$ cat src/rtl/q2_pkg.sv
// Q2 sequencer shared definitions: state codes, phase encoding and the
// ALU-op predicate also used by q2_control.
package q2_pkg;

  localparam logic [3:0] Q2_ST_FETCH = 4'd0;
  localparam logic [3:0] Q2_ST_LOAD  = 4'd1;
  localparam logic [3:0] Q2_ST_DEREF = 4'd2;
  localparam logic [3:0] Q2_ST_EXEC  = 4'd3;
  localparam logic [3:0] Q2_ST_ALU0  = 4'd4;

  typedef enum logic [1:0] {
    Q2_PH_SETUP  = 2'd0,
    Q2_PH_STROBE = 2'd1,
    Q2_PH_HOLD   = 2'd2
  } q2_phase_e;

  // True when the opcode needs the bit-serial ALU pass after exec.
  function automatic logic q2_is_alu_op(input logic op3, input logic op4,
                                        input logic op5);
    return (~op3 & ~op4) | ~op5;
  endfunction

endpackage

$ cat src/rtl/q2_edge_detect.sv
// Rising-edge detector for a debounced level input.
// The history register resets to 1 so a level already high at reset
// does not register as an edge.
module q2_edge_detect (
  input  logic clk,
  input  logic rst,
  input  logic i_d,
  output logic o_rise
);

  logic r_prev;

  // Track the previous input level.
  always_ff @(posedge clk) begin
    if (rst) r_prev <= 1'b1;
    else     r_prev <= i_d;
  end

  assign o_rise = i_d & ~r_prev;

endmodule

$ cat src/rtl/q2_sequencer.sv
// Q2 CPU sequencer: steps each instruction through fetch, optional load,
// optional deref, exec and an optional serial ALU pass, producing the
// state code and a one-clock write strobe per state. Also implements
// front-panel run / halt / single-step.
module q2_sequencer
  import q2_pkg::*;
#(
  parameter int unsigned ALU_STEPS = 8
) (
  input  logic clk,
  input  logic rst,
  input  logic op2,
  input  logic op3,
  input  logic op4,
  input  logic op5,
  input  logic run_sw,
  input  logic step_sw,
  output logic s0,
  output logic s1,
  output logic s2,
  output logic s3,
  output logic ws,
  output logic halted
);

  localparam logic [3:0] LP_LAST = 4'(32'(Q2_ST_ALU0) + ALU_STEPS - 32'd1);

  logic [3:0] r_state;
  q2_phase_e  r_phase;
  logic       r_ws;
  logic       r_halted;
  logic       r_step_pend;
  logic [3:0] w_next;
  logic       w_step_rise;

  q2_edge_detect u_step_edge (
    .clk    (clk),
    .rst    (rst),
    .i_d    (step_sw),
    .o_rise (w_step_rise)
  );

  // Successor state, valid in the last phase of the current state.
  always_comb begin
    w_next = Q2_ST_FETCH;
    if (r_state == Q2_ST_FETCH)
      w_next = ~op5 ? Q2_ST_LOAD : (op2 ? Q2_ST_DEREF : Q2_ST_EXEC);
    else if (r_state == Q2_ST_LOAD)
      w_next = op2 ? Q2_ST_DEREF : Q2_ST_EXEC;
    else if (r_state == Q2_ST_DEREF)
      w_next = Q2_ST_EXEC;
    else if (r_state == Q2_ST_EXEC)
      w_next = q2_is_alu_op(op3, op4, op5) ? Q2_ST_ALU0 : Q2_ST_FETCH;
    else if (r_state < LP_LAST)
      w_next = r_state + 4'd1;
    else
      w_next = Q2_ST_FETCH;
  end

  // State/phase sequencing, write strobe, halt and step handling.
  // A step edge seen while halted is first captured in r_step_pend and
  // releases halt on the following clock; run releases halt directly.
  always_ff @(posedge clk) begin
    if (rst) begin
      r_state     <= Q2_ST_FETCH;
      r_phase     <= Q2_PH_SETUP;
      r_ws        <= 1'b0;
      r_halted    <= 1'b1;
      r_step_pend <= 1'b0;
    end else if (r_state > LP_LAST) begin
      r_state <= Q2_ST_FETCH;
      r_phase <= Q2_PH_SETUP;
      r_ws    <= 1'b0;
    end else if (r_halted) begin
      r_phase <= Q2_PH_SETUP;
      r_ws    <= 1'b0;
      if (run_sw || r_step_pend) begin
        r_halted    <= 1'b0;
        r_step_pend <= 1'b0;
      end else begin
        r_step_pend <= w_step_rise;
      end
    end else begin
      case (r_phase)
        Q2_PH_SETUP: begin
          r_phase <= Q2_PH_STROBE;
          r_ws    <= 1'b1;
        end
        Q2_PH_STROBE: begin
          r_ws <= 1'b0;
          if (r_state == Q2_ST_FETCH) begin
            r_phase <= Q2_PH_HOLD;
          end else begin
            r_phase <= Q2_PH_SETUP;
            r_state <= w_next;
            if (w_next == Q2_ST_FETCH) r_halted <= ~run_sw;
          end
        end
        Q2_PH_HOLD: begin
          r_ws    <= 1'b0;
          r_phase <= Q2_PH_SETUP;
          r_state <= w_next;
        end
        default: begin
          r_ws    <= 1'b0;
          r_phase <= Q2_PH_SETUP;
        end
      endcase
    end
  end

  assign {s3, s2, s1, s0} = r_state;
  assign ws     = r_ws;
  assign halted = r_halted;

endmodule

$ cat config.mk
export PLATFORM = asap7
export DESIGN_NAME = q2_sequencer
export DESIGN_NICKNAME = d
export VERILOG_FILES = /design/src/rtl/q2_pkg.sv /design/src/rtl/q2_edge_detect.sv /design/src/rtl/q2_sequencer.sv
export SDC_FILE = /design/constraint.sdc
export NUM_CORES = 1
export LEC_CHECK = 0
export BUFFER_PORTS_ARGS = -buffer_cell BUFx2_ASAP7_75t_R
export CORE_MARGIN = 1
export CORE_UTILIZATION = 43
export CORNER = BC
export CTS_CLUSTER_DIAMETER = 30
export CTS_CLUSTER_SIZE = 8
export DETAILED_ROUTE_END_ITERATION = 8
export HOLD_SLACK_MARGIN = 15.0
export PLACE_DENSITY = 0.66
export SLEW_MARGIN = 10
export SYNTH_ARGS = -nofsm -noshare
export SYNTH_HDL_FRONTEND = slang
export SYNTH_HIERARCHICAL = 1
export SYNTH_MINIMUM_KEEP_SIZE = 0
export SYNTH_SLANG_ARGS = --single-unit
$ cat constraint.sdc
# times in ps, capacitances in fF
create_clock -name clk -period 210 [get_ports clk]
set_input_delay 10.5 -clock clk [delete_from_list [all_inputs] [get_ports clk]]
set_output_delay 10.5 -clock clk [all_outputs]
set_load 5 [all_outputs]
==> Implementation_results.wiki, run 1 <==
{| class="wikitable"
! Metric !! Value
|-
| Die W || ~6.6 um
|-
| Vias in the first global route || roughly 650
|-
| Top library cells by usage in the layout, fill and taps aside || BUFx2, DFFHQNx1, INVx1
|-
| Cell at the root of the clock tree || BUFx2
|-
| Inserted Clock Buffers || 3
|-
| Clock transition time at the flip-flop clock pins of the worst setup and hold paths || about 17 ps
|-
| Top cells by area, synth || DFFHQNx1, AOI211x1, BUFx6f
|-
| Post-synthesis instance area || roughly 9.1 um^2
|-
| Data arrival time of the worst path || around 180 ps
|-
| Static leakage || ~7.3 nW
|-
| Setup TNS Final || 0 ps
|-
| Number of storage elements in the synthesis netlist || 10
|-
| Worst reg-to-reg path cell count || 4
|-
| Setup slack on the worst flop-to-flop path || ~52 ps
|-
| Floorplan die height || ~6.6 um
|-
| Placement Rows || 16
|-
| Clock tree skew after final layout || 2.399 ps
|-
| Warning count from the yosys run || 33
|-
| Residual overflow from global routing || 0
|-
| Total of buffers placed on input and output ports || 13
|-
| Critical path type || flop to flop
|-
| Standard cell core area || between 15 and 20 um^2
|-
| Aggregate global-route resource usage || 0.05297
|-
| Data required time at the worst endpoint || ~230 ps
|-
| Compound-Gate Fraction of Synth Area || 0.2572
|-
| Slowest library cell on the worst path || DFFHQNx1
|-
| TritonCTS clock tree || done
|-
| Antenna diode count || 0
|-
| Mean instance size in the synthesized netlist || 0.1296 um^2
|-
| Wirelength, routed || ~170 um
|-
| Unique masters post-synth || 25
|-
| Non-filler instance count after layout || around 120
|-
| Crit path launch type || flop
|-
| Critical Path Max Stage Delay || ~55 ps
|-
| First-pass GRT wire length || 276 um
|-
| Routed len/inst || 1.355 um
|-
| Share of layout cells above drive strength 1 || 0.4891
|-
| FF-to-FF End || r_state[0]$_SDFFE_PP0P_
|-
| Share of the yosys chip area belonging to registers || 0.3215
|-
| Rel. slew slack || 0.8634
|-
| Antenna-violating nets left || 0
|-
| Number of I/O pins || 14
|-
| Final #Nets || between 100 and 150
|-
| Maximum buffer depth of the clock tree || 2
|-
| Cts repair resizes || 0
|-
| Total iterations of the first detailed-routing run || 2
|-
| Full die area || ~43 um^2
|-
| Timing-limited maximum frequency || approximately 6300 MHz
|-
| Post-synth top area share || 0.3215
|-
| Critical Path, Cell by Cell || AND4x2 -> OR3x2 -> AO221x1 -> OA211x2
|-
| Maximum fanout count along the critical path || 7
|-
| Detailed placer's ending HPWL || roughly 130 um
|-
| Critical path endpoint category || flop
|-
| Outcome || finished clean
|-
| Via count || roughly 700
|-
| Time the worst path needs with I/O delays and setup || roughly 160 ps
|-
| Pin count of the biggest net entering global routing || 10
|-
| Type of the tightest min-delay check || primary input to flop
|-
| Library cell occupying the most area in the post-synthesis netlist || DFFHQNx1
|-
| H-tree depth reported by CTS || 1
|-
| P&R area growth vs syn || 26.52%
|-
| Endpoint of the worst hold path || r_step_pend$_SDFFE_PP0P_
|-
| Simple-gate portion of the synthesized area || 0.3264
|-
| Largest family of logic cells by synthesized area || simple AND/OR/NAND/NOR gates
|-
| Tcrit/Tclk final || 0.7507
|-
| Buf+Inv Stages, Crit Path || 0
|-
| Unrepaired setup endpoints after global routing || false
|-
| Final RePlAce weighted congestion || roughly 0.50
|-
| Adder and majority cell fraction of the synthesized area || 0
|-
| Insertion delay of the later-clocked pin in the worst-skew pair || a little over 30 ps
|-
| Number of max-slew violations in the final report || 0
|-
| Count of clock tree sinks || 10
|-
| Total power density per cell area || between 10000 and 15000 nW/um^2
|-
| Synthesized instance count || 70
|-
| Delay-heaviest family, CP || flip-flops
|-
| Most frequent standard cell in the layout excluding fill and tap cells || BUFx2
|-
| Cell depth of the worst hold path || 4
|-
| Iter 0 DRT Violations || 13
|-
| Synthesized netlist net count || between 70 and 80
|-
| Number of DRC violations after detailed routing || 0
|-
| Hold Vio Cnt, Final || 0
|-
| Worst Tran Pin Value || between 40 and 50 ps
|-
| Effective utilization at floorplan || 0.4628
|-
| Worst R2R Start || r_state[0]$_SDFFE_PP0P_
|-
| Count of final setup violators || 0
|-
| Worst min-delay path startpoint || run_sw
|-
| Worst vdd rail ir drop || ~4.0 mV
|-
| Synthesized-area fraction occupied by xor and xnor cells || 0
|-
| Post-Place Cells || around 120
|-
| Average vias per placed instance || 5.621
|-
| Max-capacitance violation count || 0
|}
kinds of logic after synthesis:
kind of cell | Yosys count
simple gates | 30
compound gates | 18
buf+inv | 12
flops | 10
layout make-up:
class                   count  area (um^2)
clock buffers               4       0.3353
fillers                   101        8.121
inverters                   9       0.4228
multi-input cells          48        5.293
flip-flops and latches     10        2.916
well taps                  32       0.9331
repair buffers             21        1.575
metal layers:
layer,global-route usage,wire length (um),up-vias
M1,-,-,293
M2,0.1132,66,359
M3,0.09207,79,35
M4,0.02178,12,10
M5,0.03550,10,0
M6,0,0,0
M7,0,0,-
timing repair:
action,CTS,global route
hold buffers,5,0
hold endpoints to repair,5,0
setup buffers,0,0
worst max path at each step:
stage                            startpoint                       to  slack (ps)  cells after the start
finish              r_state[0]$_SDFFE_PP0P_  r_state[0]$_SDFFE_PP0P_          52                      4
global route        r_state[0]$_SDFFE_PP0P_  r_state[0]$_SDFFE_PP0P_          49                      4
CTS                 r_state[0]$_SDFFE_PP0P_  r_state[0]$_SDFFE_PP0P_          53                      4
detailed placement  r_state[0]$_SDFFE_PP0P_  r_state[0]$_SDFFE_PP0P_          48                      4
global placement    r_state[0]$_SDFFE_PP0P_  r_state[0]$_SDFFE_PP0P_          50                      4
floorplan               halted$_SDFFE_PP1P_  r_state[0]$_SDFFE_PP0P_          47                      4
registers in the layout (all words and copies together) (netlist names):
signal,count
u_step_edge/r_prev,1
r_phase,2
halted,1
ws,1
r_state,4
r_step_pend,1
synthesized netlist by cell type:
master,n
AND2x2,3
AND3x1,4
AND4x1,2
AND4x2,2
AND5x1,2
AO21x1,4
AO221x1,2
AO31x2,1
AOI211x1,3
AOI21x1,1
BUFx6f,3
DFFHQNx1,10
INVx1,7
INVx2,2
NAND2x1,5
NOR2x1,4
OA211x2,2
OA21x2,2
OAI21x1,2
OAI22x1,1
OR2x2,3
OR2x6,1
OR3x2,2
OR3x4,1
OR4x2,1
through the flow:
stage	total power, mW	util	hold slack [ps]	setup slack [ps]	instance area (um^2)
floorplan	0.09327	-	16.77	47.04	9.069
global placement	0.09955	0.5499	30.01	50.35	10.77
detailed placement	0.09957	0.5499	29.92	47.78	10.77
CTS	0.1575	0.5856	16.29	52.86	11.47
global route	0.1614	0.5856	16.09	48.88	11.47
finish	0.1576	0.5856	17.14	52.35	11.47
power breakdown:
| part | switching [mW] | internal [mW] |
|---|---|---|
| registers | 0.00234 | 0.0741 |
| clock network | 0.0275 | 0.0306 |
| logic | 0.0111 | 0.0120 |
| total | 0.0409 | 0.117 |
worst register-to-register path: stages, from the launching register on:
cell	delay, ps
DFFHQNx1	55
AND4x2	34
OR3x2	20
AO221x1	23
OA211x2	19
(Power assumes the default switching activity.)
==> inputs of run 2 (changes only) <==
--- a/config.mk
+++ b/config.mk
@@ -13,7 +13,7 @@
 export CTS_CLUSTER_SIZE = 8
 export DETAILED_ROUTE_END_ITERATION = 8
 export HOLD_SLACK_MARGIN = 15.0
-export PLACE_DENSITY = 0.66
+export PLACE_DENSITY = 0.68
 export SLEW_MARGIN = 10
 export SYNTH_ARGS = -nofsm -noshare
 export SYNTH_HDL_FRONTEND = slang
==> constraint.sdc (replaced) <==
# times in ps, capacitances in fF
create_clock -name clk -period 140 [get_ports clk]
set_input_delay 7 -clock clk [delete_from_list [all_inputs] [get_ports clk]]
set_output_delay 7 -clock clk [all_outputs]
set_load 5 [all_outputs]
==> Implementation_results.wiki, run 2 (synthesis results as in run 1) <==
{| class="wikitable"
! Metric !! Value
|-
| Outcome || finished with violations
|-
| Failing checks || setup timing
|-
| Average vias per placed instance || 5.572 (-0.86%)
|-
| Via count || 769 (+10%)
|-
| Share of total power in sequential cells || 0.472 (-0.013)
|-
| Portion of total power attributed to the clock network || 0.359 (-0.010)
|-
| Final worst slack || -0.3945 ps (-52.74 ps)
|-
| Top flop regs || r_state (4), r_phase (2)
|-
| Standard cell core area || 19.60 um^2 (unchanged)
|-
| TritonCTS clock tree || done
|-
| Critical Path Max Stage Delay || 47 ps (-8 ps)
|-
| Post-DP Area || 11.85 um^2 (+10%)
|-
| Rel. slew slack || 0.9125 (+0.04913)
|-
| Internal power || 0.1788 mW (+53%)
|-
| Tcrit/Tclk final || 1.003 (+0.2521)
|-
| Crit path launch type || flop
|-
| H-tree depth reported by CTS || 1 (unchanged)
|-
| WHS || 14.54 ps (-2.598 ps)
|-
| Data required time at the worst endpoint || 168 ps (-67 ps)
|-
| Iter 0 DRT Violations || 1 (-12)
|-
| M2 wire length || 70 um (+6.1%)
|-
| Full die area || 43.45 um^2 (unchanged)
|-
| M4 wire len || 11 um (-8.3%)
|-
| Count of clock tree sinks || 10 (unchanged)
|-
| Total of buffers placed on input and output ports || 13 (unchanged)
|-
| Insertion delay of the later-clocked pin in the worst-skew pair || 30 ps (about the same)
|-
| Total power density per cell area || 18590 nW/um^2 (+35%)
|-
| Critical Path, Cell by Cell || NAND2x1 -> OR3x2 -> AO221x1 -> OA211x2
|-
| Storage cell area || 2.916 um^2 (unchanged)
|-
| Final RePlAce weighted congestion || 0.5018 (+0.54%)
|-
| Die W || 6.592 um (unchanged)
|-
| Floorplan die height || 6.592 um (unchanged)
|-
| Number of filler instances in the final layout || 104 (+3.0%)
|-
| Number of max-slew violations in the final report || 0 (unchanged)
|-
| Unrepaired setup endpoints after global routing || true
|-
| Slowest library cell on the worst path || DFFHQNx1
|-
| Effective utilization at floorplan || 0.4628 (unchanged)
|-
| Wirelength, routed || 192 um (+14%)
|-
| Placement Rows || 16 (unchanged)
|-
| Aggregate global-route resource usage || 0.06074 (+0.007770)
|-
| Critical path endpoint category || flop
|-
| Area of the multi-input gates || 5.380 um^2 (+1.7%)
|-
| Flip-flop count of the largest register, all copies and words added || 4 (unchanged)
|-
| Pin count of the biggest net entering global routing || 10 (unchanged)
|-
| Antenna diode count || 0 (unchanged)
|-
| Post-route cell area || 12.96 um^2 (+13%)
|-
| Clock transition time at the flip-flop clock pins of the worst setup and hold paths || 16 ps (about the same)
|-
| Top library cells by usage in the layout, fill and taps aside || BUFx2, BUFx3, DFFHQNx1
|-
| Critical path type || flop to flop
|-
| Worst vdd rail ir drop || 5.457 mV (+35%)
|-
| Count of final setup violators || 1 (+1)
|-
| Detailed placer's ending HPWL || 142.9 um (+14%)
|-
| Worst Tran Pin Value || 28.01 ps (-15.72 ps)
|-
| Inserted Clock Buffers || 3 (unchanged)
|-
| M3 wire length || 96 um (+22%)
|-
| Clock tree skew after final layout || 2.221 ps (-0.1783 ps)
|-
| Routed len/inst || 1.391 um (+2.7%)
|-
| Combinational share of power || 0.170 (+0.024)
|-
| Setup TNS Final || -0.3945 ps (-0.3945 ps)
|-
| P&R area growth vs syn || 42.92%
|-
| Most frequent standard cell in the layout excluding fill and tap cells || BUFx2
|-
| Delay-heaviest family, CP || compound AO/OA/AOI/OAI gates
|-
| Static leakage || 9.898 nW (+36%)
|-
| Number of DRC violations after detailed routing || 0 (unchanged)
|-
| Maximum buffer depth of the clock tree || 2 (unchanged)
|-
| Net switching power of the design || 0.06219 mW (+52%)
|-
| Number of I/O pins || 14 (unchanged)
|-
| First-pass GRT wire length || 324 um (+17%)
|-
| Share of layout cells above drive strength 1 || 0.5566 (+0.06747)
|-
| Data arrival time of the worst path || 168 ps (-14 ps)
|-
| Register bank with the most flops || r_state
|-
| Hold Vio Cnt, Final || 0 (unchanged)
|-
| Buf+Inv Stages, Crit Path || 0 (unchanged)
|-
| Cell at the root of the clock tree || BUFx2
|-
| Maximum fanout count along the critical path || 6 (-1)
|-
| Time the worst path needs with I/O delays and setup || 140.4 ps (-17.26 ps)
|-
| Antenna-violating nets left || 0 (unchanged)
|-
| Vias in the first global route || 776 (+20%)
|-
| Type of the tightest min-delay check || primary input to flop
|-
| Pre-CTS setup slack || -7.112 ps (-54.89 ps)
|-
| Switching power share of the total || 0.2581 (-0.001622)
|-
| Final #Nets || 115 (+14%)
|-
| Max-capacitance violation count || 0 (unchanged)
|-
| Residual overflow from global routing || 0 (unchanged)
|-
| Total iterations of the first detailed-routing run || 3 (+1)
|-
| Timing-limited maximum frequency || 7123 MHz (+12%)
|}
==> run 2: cell types whose count changed in the layout (fill, tap and decap cells not counted) <==
| cell | previous run | this run |
|---|---|---|
| BUFx3 | 3 | 14 |
| BUFx6f | 0 | 3 |
| OR2x2 | 3 | 2 |
| OR2x6 | 1 | 2 |
==> run 2: path summary, 6_finish.rpt <==
check                            from                  endpoint  slack, ps  cells past startpoint
max               halted$_SDFFE_PP1P_   r_state[0]$_SDFFE_PP0P_       -0.4                      4
min                               rst       halted$_SDFFE_PP1P_         15                      4
max reg2reg       halted$_SDFFE_PP1P_   r_state[0]$_SDFFE_PP0P_       -0.4                      4
min reg2reg  r_step_pend$_SDFFE_PP0P_  r_step_pend$_SDFFE_PP0P_         53                      2
==> run 2: timing repair <==
action,CTS,global route
pin swaps,1,9
hold buffers,5,0
setup buffers,2,1
endpoints found under the hold margin,6,0
endpoints found under the setup margin,4,6
gates resized for setup,2,1
==> run 2: tightest hold or removal path, delay by kind of cell <==
kind	cells	cell delay (ps)
AO/OA/AOI/OAI	2	24
buffers and inverters	2	26
==> run 2: stage by stage <==
step | instances | total power, mW | utilization
2_1_floorplan | 70 | 0.1399 | -
6_report | 138 | 0.2410 | 0.6615
4_1_cts | 137 | 0.2386 | 0.6525
5_1_grt | 138 | 0.2449 | 0.6615
3_3_place_gp | 126 | 0.1529 | 0.6049
3_5_place_dp | 126 | 0.1532 | 0.6049
==> run 2: final cells by class <==
type                            count  share of cell area
Multi-Input combinational cell     48              0.4151
Timing Repair Buffer               35              0.2295
Sequential cell                    10              0.2250
Tap cell                           32             0.07199
Inverter                            9             0.03262
Clock buffer                        4             0.02587
==> run 2: power by group through the flow <==
stage          registers [mW]  clock network [mW]  logic, mW
2_1_floorplan           0.118                   0     0.0221
3_3_place_gp            0.117                   0     0.0354
3_5_place_dp            0.118                   0     0.0356
4_1_cts                 0.114              0.0845     0.0404
5_1_grt                 0.114              0.0886     0.0424
6_report                0.114              0.0865     0.0409
==> run 2: per-layer routing <==
| layer | GRT usage | vias to the layer above | part of all wire |
|---|---|---|---|
| M1 | - | 321 | - |
| M2 | 0.1188 | 395 | 0.36 |
| M3 | 0.1183 | 38 | 0.50 |
| M4 | 0.02277 | 15 | 0.057 |
| M5 | 0.03854 | 0 | 0.073 |
| M6 | 0 | 0 | 0 |
| M7 | 0 | - | 0 |
==> inputs of run 3 (changes only) <==
--- a/config.mk
+++ b/config.mk
@@ -14,6 +14,7 @@
 export DETAILED_ROUTE_END_ITERATION = 8
 export HOLD_SLACK_MARGIN = 15.0
 export PLACE_DENSITY = 0.68
+export REMOVE_ABC_BUFFERS = 1
 export SLEW_MARGIN = 10
 export SYNTH_ARGS = -nofsm -noshare
 export SYNTH_HDL_FRONTEND = slang
==> Implementation_results.wiki, run 3 (synthesis results as in run 1) <==
{| class="wikitable"
! Metric !! Value
|-
| TritonCTS clock tree || done
|-
| Final #Nets || 119 (+3.5%)
|-
| Worst reg-to-reg path cell count || 4 (unchanged)
|-
| Iter 0 DRT Violations || 18 (+17)
|-
| Storage cell area || 2.916 um^2 (unchanged)
|-
| Count of final setup violators || 1 (unchanged)
|-
| Critical path endpoint category || flop
|-
| Unrepaired setup endpoints after global routing || true
|-
| Residual overflow from global routing || 0 (unchanged)
|-
| Average vias per placed instance || 5.556 (-0.29%)
|-
| Time the worst path needs with I/O delays and setup || 140.2 ps (-0.2283 ps)
|-
| Antenna-violating nets left || 0 (unchanged)
|-
| Timing-limited maximum frequency || 7134 MHz (+0.16%)
|-
| Count of clock tree sinks || 10 (unchanged)
|-
| Floorplan die height || 6.592 um (unchanged)
|-
| Data arrival time of the worst path || 164 ps (-4 ps)
|-
| Cell depth of the worst hold path || 4 (unchanged)
|-
| Slowest library cell on the worst path || DFFHQNx1
|-
| Pre-CTS setup slack || -4.886 ps (+2.226 ps)
|-
| Via count || 789 (+2.6%)
|-
| Max-capacitance violation count || 0 (unchanged)
|-
| Standard cell core area || 19.60 um^2 (unchanged)
|-
| Type of the tightest min-delay check || primary input to flop
|-
| Clock tree skew after final layout || 1.650 ps (-0.5707 ps)
|-
| Critical Path, Cell by Cell || AND4x2 -> OR3x2 -> AO221x1 -> OA211x2
|-
| Pin count of the biggest net entering global routing || 10 (unchanged)
|-
| Worst Tran Pin Value || 28.98 ps (+0.9746 ps)
|-
| Worst vdd rail ir drop || 5.442 mV (-0.27%)
|-
| Maximum buffer depth of the clock tree || 2 (unchanged)
|-
| H-tree depth reported by CTS || 1 (unchanged)
|-
| P&R area growth vs syn || 47.58%
|-
| Final RePlAce weighted congestion || 0.4897 (-2.4%)
|-
| Total iterations of the first detailed-routing run || 4 (+1)
|-
| Vias in the first global route || 736 (-5.2%)
|-
| Number of filler instances in the final layout || 106 (+1.9%)
|-
| Tcrit/Tclk final || 1.001 (-0.001631)
|-
| Top flop regs || r_state (4), r_phase (2)
|-
| Detailed placer's ending HPWL || 138.5 um (-3.1%)
|-
| Total power density per cell area || 18010 nW/um^2 (-3.2%)
|-
| Post-layout utilization of the core || 0.6830 (+0.02158)
|-
| Insertion delay of the later-clocked pin in the worst-skew pair || 30 ps (about the same)
|-
| Die W || 6.592 um (unchanged)
|-
| Full die area || 43.45 um^2 (unchanged)
|-
| Post-DP Area || 11.91 um^2 (+0.49%)
|-
| Buf+Inv Stages, Crit Path || 0 (unchanged)
|-
| Flip-flop count of the largest register, all copies and words added || 4 (unchanged)
|-
| Setup TNS Final || -0.1662 ps (+0.2283 ps)
|-
| Share of layout cells above drive strength 1 || 0.5727 (+0.01612)
|-
| First-pass GRT wire length || 293 um (-9.6%)
|-
| Number of cells on the critical path || 4 (unchanged)
|-
| Wirelength, routed || 176 um (-8.3%)
|-
| Crit path launch type || flop
|-
| Most frequent standard cell in the layout excluding fill and tap cells || BUFx2
|-
| Outcome || finished with violations
|-
| Hold Vio Cnt, Final || 0 (unchanged)
|-
| Inserted Clock Buffers || 3 (unchanged)
|-
| Placement Rows || 16 (unchanged)
|-
| Non-filler instance count after layout || 142 (+2.9%)
|-
| Post-Place Cells || 126 (unchanged)
|-
| Cell at the root of the clock tree || BUFx2
|-
| Static leakage || 10.66 nW (+7.6%)
|-
| Rel. slew slack || 0.9094 (-0.003045)
|-
| Number of max-slew violations in the final report || 0 (unchanged)
|-
| Routed len/inst || 1.239 um (-11%)
|-
| Total of buffers placed on input and output ports || 13 (unchanged)
|-
| WHS || 15.82 ps (+1.284 ps)
|-
| Clock transition time at the flip-flop clock pins of the worst setup and hold paths || 15 ps (about the same)
|-
| Post-route cell area || 13.38 um^2 (+3.3%)
|-
| Number of DRC violations after detailed routing || 0 (unchanged)
|-
| Effective utilization at floorplan || 0.4628 (unchanged)
|-
| Delay-heaviest family, CP || simple AND/OR/NAND/NOR gates
|-
| Critical Path Max Stage Delay || 45 ps (about the same)
|-
| Top library cells by usage in the layout, fill and taps aside || BUFx2, BUFx3, DFFHQNx1
|-
| Area of the multi-input gates || 5.351 um^2 (-0.54%)
|-
| Aggregate global-route resource usage || 0.05365 (-0.007082)
|-
| Number of I/O pins || 14 (unchanged)
|-
| Critical path type || flop to flop
|-
| Register bank with the most flops || r_state
|-
| Antenna diode count || 0 (unchanged)
|-
| Data required time at the worst endpoint || 164 ps (-4 ps)
|-
| Failing checks || setup timing
|-
| Final worst slack || -0.1662 ps (+0.2283 ps)
|-
| Sum of internal, switching and leakage power || 0.2410 mW (about the same)
|-
| Maximum fanout count along the critical path || 3 (-3)
|}
run 3: metal layers:
layer	up-vias	part of all wire	wire length, um	GRT usage
M4	10	0.080	14	0.02178
M5	0	0.045	8	0.03144
M7	-	0	0	0
M2	412	0.40	71	0.1141
M6	0	0	0	0
M3	38	0.46	81	0.09731
M1	329	-	-	-
run 3: worst paths after layout:
check	start	slack, ps	endpoint
setup / recovery	r_state[1]$_SDFFE_PP0P_	-0.2	r_state[0]$_SDFFE_PP0P_
hold / removal	rst	16	r_step_pend$_SDFFE_PP0P_
setup reg to reg	r_state[1]$_SDFFE_PP0P_	-0.2	r_state[0]$_SDFFE_PP0P_
hold reg to reg	r_phase[0]$_SDFF_PP0_	49	r_phase[1]$_SDFF_PP0_
run 3: where the power goes:
part | total (mW) | internal, mW | switching [mW]
combinational | 0.0416 | 0.0226 | 0.0190
sequential | 0.114 | 0.111 | 0.00231
clock | 0.0859 | 0.0459 | 0.0400
total | 0.241 | 0.180 | 0.0613
run 3: timing repair:
action                                 in CTS  in global routing
setup buffers                               0                  6
pin swaps                                   3                  0
hold buffers                                6                  0
setup endpoints to repair                   4                  6
endpoints found under the hold margin       6                  0
gates resized for setup                     0                  4
run 3: area by class of cell:
class,instances,area share
Clock buffer,4,0.02505
Tap cell,32,0.06972
Timing Repair Buffer,39,0.2560
Multi-Input combinational cell,48,0.3998
Sequential cell,10,0.2179
Inverter,9,0.03159
run 3: worst reg2reg max path, stage by stage, from the launching register on:
cell and delay, ps:
DFFHQNx1 45, AND4x2 31, OR3x2 17, AO221x1 22, OA211x2 19
